## config.mk

```make
export PLATFORM = asap7
export DESIGN_NAME = icache_direct
export DESIGN_NICKNAME = d
export VERILOG_FILES = /design/src/rtl/icache_direct.sv
export SDC_FILE = /design/constraint.sdc
export NUM_CORES = 2
export LEC_CHECK = 0
export ABC_AREA = 1
export BUFFER_PORTS_ARGS = -buffer_cell BUFx2_ASAP7_75t_R
export CAP_MARGIN = 20
export CORE_ASPECT_RATIO = 1.2
export CORE_MARGIN = 0.75
export CORE_UTILIZATION = 50
export CORNER = BC
export CTS_CLUSTER_DIAMETER = 5
export CTS_CLUSTER_SIZE = 28
export DETAILED_ROUTE_END_ITERATION = 12
export PLACE_DENSITY = 0.68
export SLEW_MARGIN = 20
export SYNTH_ARGS = -nofsm -noshare
export SYNTH_HDL_FRONTEND = slang
export SYNTH_SLANG_ARGS = --single-unit
```

## constraint.sdc

```tcl
# times in ps, capacitances in fF
create_clock -name clk -period 640 [get_ports clk]
set_clock_uncertainty 5 [all_clocks]
set_input_delay 0 -clock clk [delete_from_list [all_inputs] [get_ports clk]]
set_output_delay 0 -clock clk [all_outputs]
set_load 5 [all_outputs]
```

## src/rtl/icache_direct.sv

```systemverilog
// Blocking direct-mapped instruction cache: AXI-lite read slave toward the IFU, AXI-lite read master toward memory.
// Optional hit/miss performance counters are compiled in with `define ICACHE_PERF_CNT_EN.
module icache_direct #(
    parameter int LINE_WORDS = 4,
    parameter int SETS       = 16,
    parameter int ADDR_W     = 64
) (
    input  logic              clk,
    input  logic              rst,
    input  logic              ifu_arvalid,
    output logic              ifu_arready,
    input  logic [ADDR_W-1:0] ifu_araddr,
    output logic              ifu_rvalid,
    input  logic              ifu_rready,
    output logic [1:0]        ifu_rresp,
    output logic [31:0]       ifu_rdata,
    output logic              mem_arvalid,
    input  logic              mem_arready,
    output logic [ADDR_W-1:0] mem_araddr,
    input  logic              mem_rvalid,
    output logic              mem_rready,
    input  logic [1:0]        mem_rresp,
    input  logic [31:0]       mem_rdata,
    input  logic              cache_inv
`ifdef ICACHE_PERF_CNT_EN
    ,
    input  logic              perf_clr,
    output logic [63:0]       perf_hit_cnt,
    output logic [63:0]       perf_miss_cnt
`endif
);

    localparam int OFF_W = $clog2(LINE_WORDS);
    localparam int IDX_W = $clog2(SETS);
    localparam int TAG_W = ADDR_W - OFF_W - IDX_W - 2;
    localparam logic [OFF_W-1:0] LAST_WORD = OFF_W'(LINE_WORDS - 1);

    typedef enum logic [2:0] {IDLE, LOOKUP, REFILL_AR, REFILL_R, RESP} state_t;

    state_t              state_q, state_d;
    logic [ADDR_W-3:0]   word_addr_q, word_addr_d;
    logic [OFF_W-1:0]    cnt_q, cnt_d;
    logic                err_q, err_d;
    logic                inv_pend_q, inv_pend_d;
    logic [SETS-1:0]     valid_q, valid_d;
    logic [1:0]          rresp_q, rresp_d;
    logic [31:0]         rdata_q, rdata_d;
    logic [ADDR_W-1:0]   mem_araddr_q, mem_araddr_d;
    logic                data_we, tag_we;

    logic [TAG_W-1:0]    tag_mem  [SETS];
    logic [31:0]         data_mem [SETS][LINE_WORDS];

    logic [OFF_W-1:0]    off;
    logic [IDX_W-1:0]    idx;
    logic [TAG_W-1:0]    tag;
    logic                hit, beat_err;
    logic                unused_addr_lsb;

    assign off = word_addr_q[OFF_W-1:0];
    assign idx = word_addr_q[OFF_W +: IDX_W];
    assign tag = word_addr_q[ADDR_W-3 -: TAG_W];
    assign hit = valid_q[idx] && (tag_mem[idx] == tag);
    assign beat_err = (mem_rresp != 2'b00);
    assign unused_addr_lsb = ^ifu_araddr[1:0];

    assign ifu_arready = (state_q == IDLE) && !inv_pend_q && !cache_inv;
    assign ifu_rvalid  = (state_q == RESP);
    assign mem_arvalid = (state_q == REFILL_AR);
    assign mem_rready  = (state_q == REFILL_R);
    assign mem_araddr  = mem_araddr_q;
    assign ifu_rresp   = rresp_q;
    assign ifu_rdata   = rdata_q;

    always_comb begin
        // NOTE: every variable gets a default before the case so no path infers a latch.
        state_d      = state_q;
        word_addr_d  = word_addr_q;
        cnt_d        = cnt_q;
        err_d        = err_q;
        valid_d      = valid_q;
        rresp_d      = rresp_q;
        rdata_d      = rdata_q;
        mem_araddr_d = mem_araddr_q;
        inv_pend_d   = inv_pend_q | cache_inv;
        data_we      = 1'b0;
        tag_we       = 1'b0;

        case (state_q)
            IDLE: begin
                if (inv_pend_q) begin
                    valid_d    = '0;
                    inv_pend_d = cache_inv;
                end else if (ifu_arvalid && ifu_arready) begin
                    word_addr_d = ifu_araddr[ADDR_W-1:2];
                    state_d     = LOOKUP;
                end
            end
            LOOKUP: begin
                if (hit) begin
                    rdata_d = data_mem[idx][off];
                    rresp_d = 2'b00;
                    state_d = RESP;
                end else begin
                    // The line is about to be overwritten, so it must not hit until refill succeeds.
                    valid_d[idx] = 1'b0;
                    cnt_d        = '0;
                    err_d        = 1'b0;
                    rresp_d      = 2'b00;
                    mem_araddr_d = {word_addr_q[ADDR_W-3:OFF_W], {OFF_W{1'b0}}, 2'b00};
                    state_d      = REFILL_AR;
                end
            end
            REFILL_AR: begin
                if (mem_arready) state_d = REFILL_R;
            end
            REFILL_R: begin
                if (mem_rvalid) begin
                    data_we = 1'b1;
                    err_d   = err_q | beat_err;
                    if (cnt_q == off) rdata_d = mem_rdata;
                    if (beat_err && !err_q) rresp_d = mem_rresp;
                    if (cnt_q == LAST_WORD) begin
                        state_d = RESP;
                        if (!err_q && !beat_err && !inv_pend_q && !cache_inv) begin
                            valid_d[idx] = 1'b1;
                            tag_we       = 1'b1;
                        end
                    end else begin
                        cnt_d        = cnt_q + 1'b1;
                        mem_araddr_d = {word_addr_q[ADDR_W-3:OFF_W], cnt_d, 2'b00};
                        state_d      = REFILL_AR;
                    end
                end
            end
            RESP: begin
                if (ifu_rready) state_d = IDLE;
            end
            default: state_d = IDLE;
        endcase
    end

    // Reset leaves an invalidate pending, which holds arready low while rst is asserted.
    always_ff @(posedge clk or posedge rst) begin
        if (rst) begin
            state_q      <= IDLE;
            word_addr_q  <= '0;
            cnt_q        <= '0;
            err_q        <= 1'b0;
            inv_pend_q   <= 1'b1;
            valid_q      <= '0;
            rresp_q      <= 2'b00;
            rdata_q      <= '0;
            mem_araddr_q <= '0;
        end else begin
            state_q      <= state_d;
            word_addr_q  <= word_addr_d;
            cnt_q        <= cnt_d;
            err_q        <= err_d;
            inv_pend_q   <= inv_pend_d;
            valid_q      <= valid_d;
            rresp_q      <= rresp_d;
            rdata_q      <= rdata_d;
            mem_araddr_q <= mem_araddr_d;
        end
    end

    // NOTE: tag and data arrays are not reset; the valid bits alone decide whether their contents mean anything.
    always_ff @(posedge clk) begin
        if (data_we) data_mem[idx][cnt_q] <= mem_rdata;
        if (tag_we)  tag_mem[idx] <= tag;
    end

`ifdef ICACHE_PERF_CNT_EN
    logic [63:0] perf_hit_q, perf_hit_d, perf_miss_q, perf_miss_d;
    logic        hit_evt, miss_evt;

    assign hit_evt  = (state_q == LOOKUP) && hit;
    assign miss_evt = (state_q == LOOKUP) && !hit;

    always_comb begin
        perf_hit_d  = perf_clr ? '0 : perf_hit_q + 64'(hit_evt);
        perf_miss_d = perf_clr ? '0 : perf_miss_q + 64'(miss_evt);
    end

    always_ff @(posedge clk or posedge rst) begin
        if (rst) begin
            perf_hit_q  <= '0;
            perf_miss_q <= '0;
        end else begin
            perf_hit_q  <= perf_hit_d;
            perf_miss_q <= perf_miss_d;
        end
    end

    assign perf_hit_cnt  = perf_hit_q;
    assign perf_miss_cnt = perf_miss_q;
`endif

endmodule

```

==> results by group <==
Setup path
  – Critical path arrival: 720 ps
  – Crit end category: register
  – WS Path Type: register to register
  – Critical path origin: word_addr_q[3]
  – Worst EP required: between 700 and 800 ps
  – Startpoint Class: register
  – Reg2Reg Setup Slack: around 7.8 ps
  – CP max FO: 49
  – Worst R2R Start: word_addr_q[3]

Cells and area
  – Ant diodes: 0
  – Share of layout cells above drive strength 1: 0.237
  – Final nets: around 18000
  – Area added between synthesis and finish: 14.1%

Timing
  – Worst Tran Pin Value: 330 ps
  – Fin crit share: 0.988
  – F_max: 1580 MHz
  – Setup TNS: 0 ps
  – Worst hold slack: 10.5 ps
  – Setup violations, final: 0
  – Unrepaired setup endpoints after global routing: no
  – Final Max Tran Viols: 16
  – Max_slew headroom: -0.0317
  – Fin. Hold Viols: 0
  – Tmin final: 632 ps

Drt
  – 1st-pass router iterations: 6
  – Via density per instance: 8.47
  – DR vias: 157000
  – M4 routed WL: 7.69 mm
  – DR DRC count: 0
  – M3 wire length: 30.6 mm
  – Final ANT Viol Nets: 0
  – Routed wire length: 60.8 mm
  – M2 WL: 20.4 mm
  – WL per Instance: 3.27 µm
  – DRT iter0 DRCs: 3701

Run status
  – Status: complete, but fails checks
  – Violated checks: max-slew violations

Clock network
  – Depth of the CTS H-tree: 5
  – Worst skew pair latency: 111 ps
  – CTS tree: done
  – Clock sink total: 3123
  – Reg clk slew, reported paths: ~10 ps
  – Cts bufs inserted: 399
  – Maximum clock insertion buffer count: 4
  – Clock Tree Root: BUFx16f
  – Setup Fix Bufs, Post-CTS: 0
  – Cts repair resizes: 0

Die
  – Initial Util: 0.501
  – DIE WIDTH: 61.5 µm
  – Die ar.: 4520 µm²
  – Core area: 4300 µm²
  – Vert. Die Dim: 73.5 µm
  – # rows: around 270
  – Ports: 207

Logic synthesis
  – Mean Syn Cell Area: 0.129 µm²
  – Cells after synthesis: 16700
  – Synth warn: 1
  – Post-synthesis cell area: between 2000 and 2500 µm²
  – Ys flop type: DFFHQNx1
  – Seq/Total Area, Yosys: 0.429
  – Synth async-reset ratio: 0.0573
  – Synth unique cells: 38
  – Yosys reg bits: ~3100

Power and ir drop
  – Sw Pwr: 13.7 mW
  – P_int: 24.6 mW
  – Pwr/cell area: roughly 16000 nW/µm²
  – Leakage power: between 1500 and 2000 nW
  – Comb pwr share: 0.388
  – Sequential share of power: 0.244
  – Switching share of power: 0.357
  – Clk pwr share: 0.367
  – Maximum VDD drop: between 6 and 7 mV

Global routing
  – Overflow after GRT: 0
  – Largest net degree at the start of global routing: 123
  – GRT Total Usage: 0.157
  – Global-route wire length before repair: 86.7 mm
  – Vias in the first global route: 136000

Min path
  – HP Class: input port to register
  – Hold Crit Start: mem_rdata[10]

Place
  – Hpwl dp: around 35 mm
  – GP Congestion: ~0.59
  – Number of port buffers: 202

Flow run
  – Max_cap viols: 0
## per-stage QoR
stage | util | instance area [µm²] | total power, mW | cells | setup WS, ps
2_1_floorplan | - | 2170 | 21.3 | 16900 | 171
3_3_place_gp | 0.497 | 2140 | 23.7 | 16800 | 91.0
3_5_place_dp | 0.497 | 2140 | 23.8 | 16800 | 93.8
4_1_cts | 0.571 | 2460 | 37.9 | 18600 | 83.9
5_1_grt | 0.572 | 2460 | 39.0 | 18600 | 19.2
6_report | 0.572 | 2460 | 38.3 | 18600 | 7.85
## path summary, 6_finish.rpt
| path | endpoint | cells past startpoint |
|---|---|---|
| max | data_mem[12][43] | 8 |
| min | data_mem[15][74] | 8 |
| max reg2reg | data_mem[12][43] | 8 |
| min reg2reg | valid_q[1] | 1 |
| max in group asynchronous | ifu_rdata[13] | 14 |
| min in group asynchronous | word_addr_q[59] | 13 |
## kinds of logic after synthesis
kind of cell / share of synthesized area
AOI/OAI and AO/OA: 0.286
and+or+nand+nor: 0.200
DFF: 0.429
buffers and inverters: 0.0835
xor gates and xnor gates: 0.00223
other: 0.0000405
## critical path: stages (launching register included)
cell,delay (ps)
DFFASRHQNx1,56
BUFx6f,31
NAND2x2,105
BUFx6f,35
NOR2x2,32
BUFx3,46
NAND2x2,70
BUFx6f,31
OA21x2,29
## per-layer routing
metal,track usage,up-vias,share of wire
M4,0.0427,1441,0.13
M3,0.336,11300,0.50
M6,0.000605,34,0.00041
M7,0.00245,-,0.0018
M5,0.0333,44,0.033
M1,-,56700,-
M2,0.347,88000,0.34
## registers in the layout (all words and copies together), names as in the netlist
signal	count
cnt_q	1
data_mem	2048
err_q	1
valid_q	16
mem_araddr	61
word_addr_q	62
tag_mem	896
inv_pend_q	1
ifu_rdata	32
ifu_rresp	2
state_q	3
## area by class of cell
class | count | area, µm²
Tie cell | 181 | 7.92
Fill cell | 20700 | 1840
Sequential cell | 3123 | 926
Clock inverter | 222 | 41.8
Inverter | 1478 | 65.1
Tap cell | 800 | 23.3
Clock buffer | 528 | 203
Timing Repair Buffer | 1676 | 138
Multi-Input combinational cell | 10600 | 1060
## placed cells by master, fill, tap and decap left out, types with 275 or more instances in the layout
| master | synthesis | routed |
|---|---|---|
| AND3x1 | 639 | 634 |
| AO21x1 | 1962 | 1962 |
| AO22x1 | 275 | 275 |
| AOI21x1 | 428 | 428 |
| BUFx2 | 1400 | 1268 |
| BUFx24 | 0 | 413 |
| BUFx3 | 80 | 301 |
| DFFHQNx1 | 2944 | 2944 |
| INVx1 | 1472 | 1466 |
| NAND2x1 | 1819 | 1753 |
| NOR2x1 | 2274 | 2247 |
| OA21x2 | 1461 | 1461 |
| OAI21x1 | 650 | 650 |
| OAI22x1 | 456 | 456 |
## power by group through the flow
| stage | Clock, mW | Combinational [mW] | Sequential, mW |
|---|---|---|---|
| 2_1_floorplan | 0 | 11.8 | 9.51 |
| 3_3_place_gp | 0 | 14.1 | 9.58 |
| 3_5_place_dp | 0 | 14.2 | 9.58 |
| 4_1_cts | 14.1 | 14.5 | 9.36 |
| 5_1_grt | 14.4 | 15.3 | 9.38 |
| 6_report | 14.1 | 14.9 | 9.36 |
## cell usage after synthesis, types with 13 or more instances
| cell type | number | share of area |
|---|---|---|
| AO221x1 | 263 | 0.018 |
| NOR3x1 | 14 | 0.0010 |
| AOI21x1 | 428 | 0.023 |
| BUFx3 | 80 | 0.0032 |
| BUFx2 | 1400 | 0.047 |
| OR3x1 | 13 | 0.00053 |
| OA21x2 | 1461 | 0.069 |
| OR2x2 | 19 | 0.00077 |
| INVx1 | 1472 | 0.030 |
| BUFx4 | 14 | 0.00066 |
| AND3x1 | 639 | 0.026 |
| XOR2x2 | 30 | 0.0022 |
| OAI21x1 | 650 | 0.035 |
| DFFHQNx1 | 2944 | 0.40 |
| OA22x2 | 139 | 0.0094 |
| BUFx5 | 21 | 0.0011 |
| NOR2x1 | 2274 | 0.092 |
| OR5x1 | 20 | 0.0011 |
| OAI22x1 | 456 | 0.031 |
| AO21x1 | 1962 | 0.080 |
| NAND2x1 | 1819 | 0.074 |
| AOI22x1 | 28 | 0.0019 |
| AO22x1 | 275 | 0.017 |
| DFFASRHQNx1 | 179 | 0.031 |
| OA211x2 | 18 | 0.00097 |
| NAND3x1 | 41 | 0.0030 |
## timing repair
action / in CTS / in global routing
endpoints found under the hold margin: 2152 / 39
hold buffers: 1036 / 3
endpoints found under the setup margin: 0 / 0
Note: power is estimated with default switching activity, not from simulation.
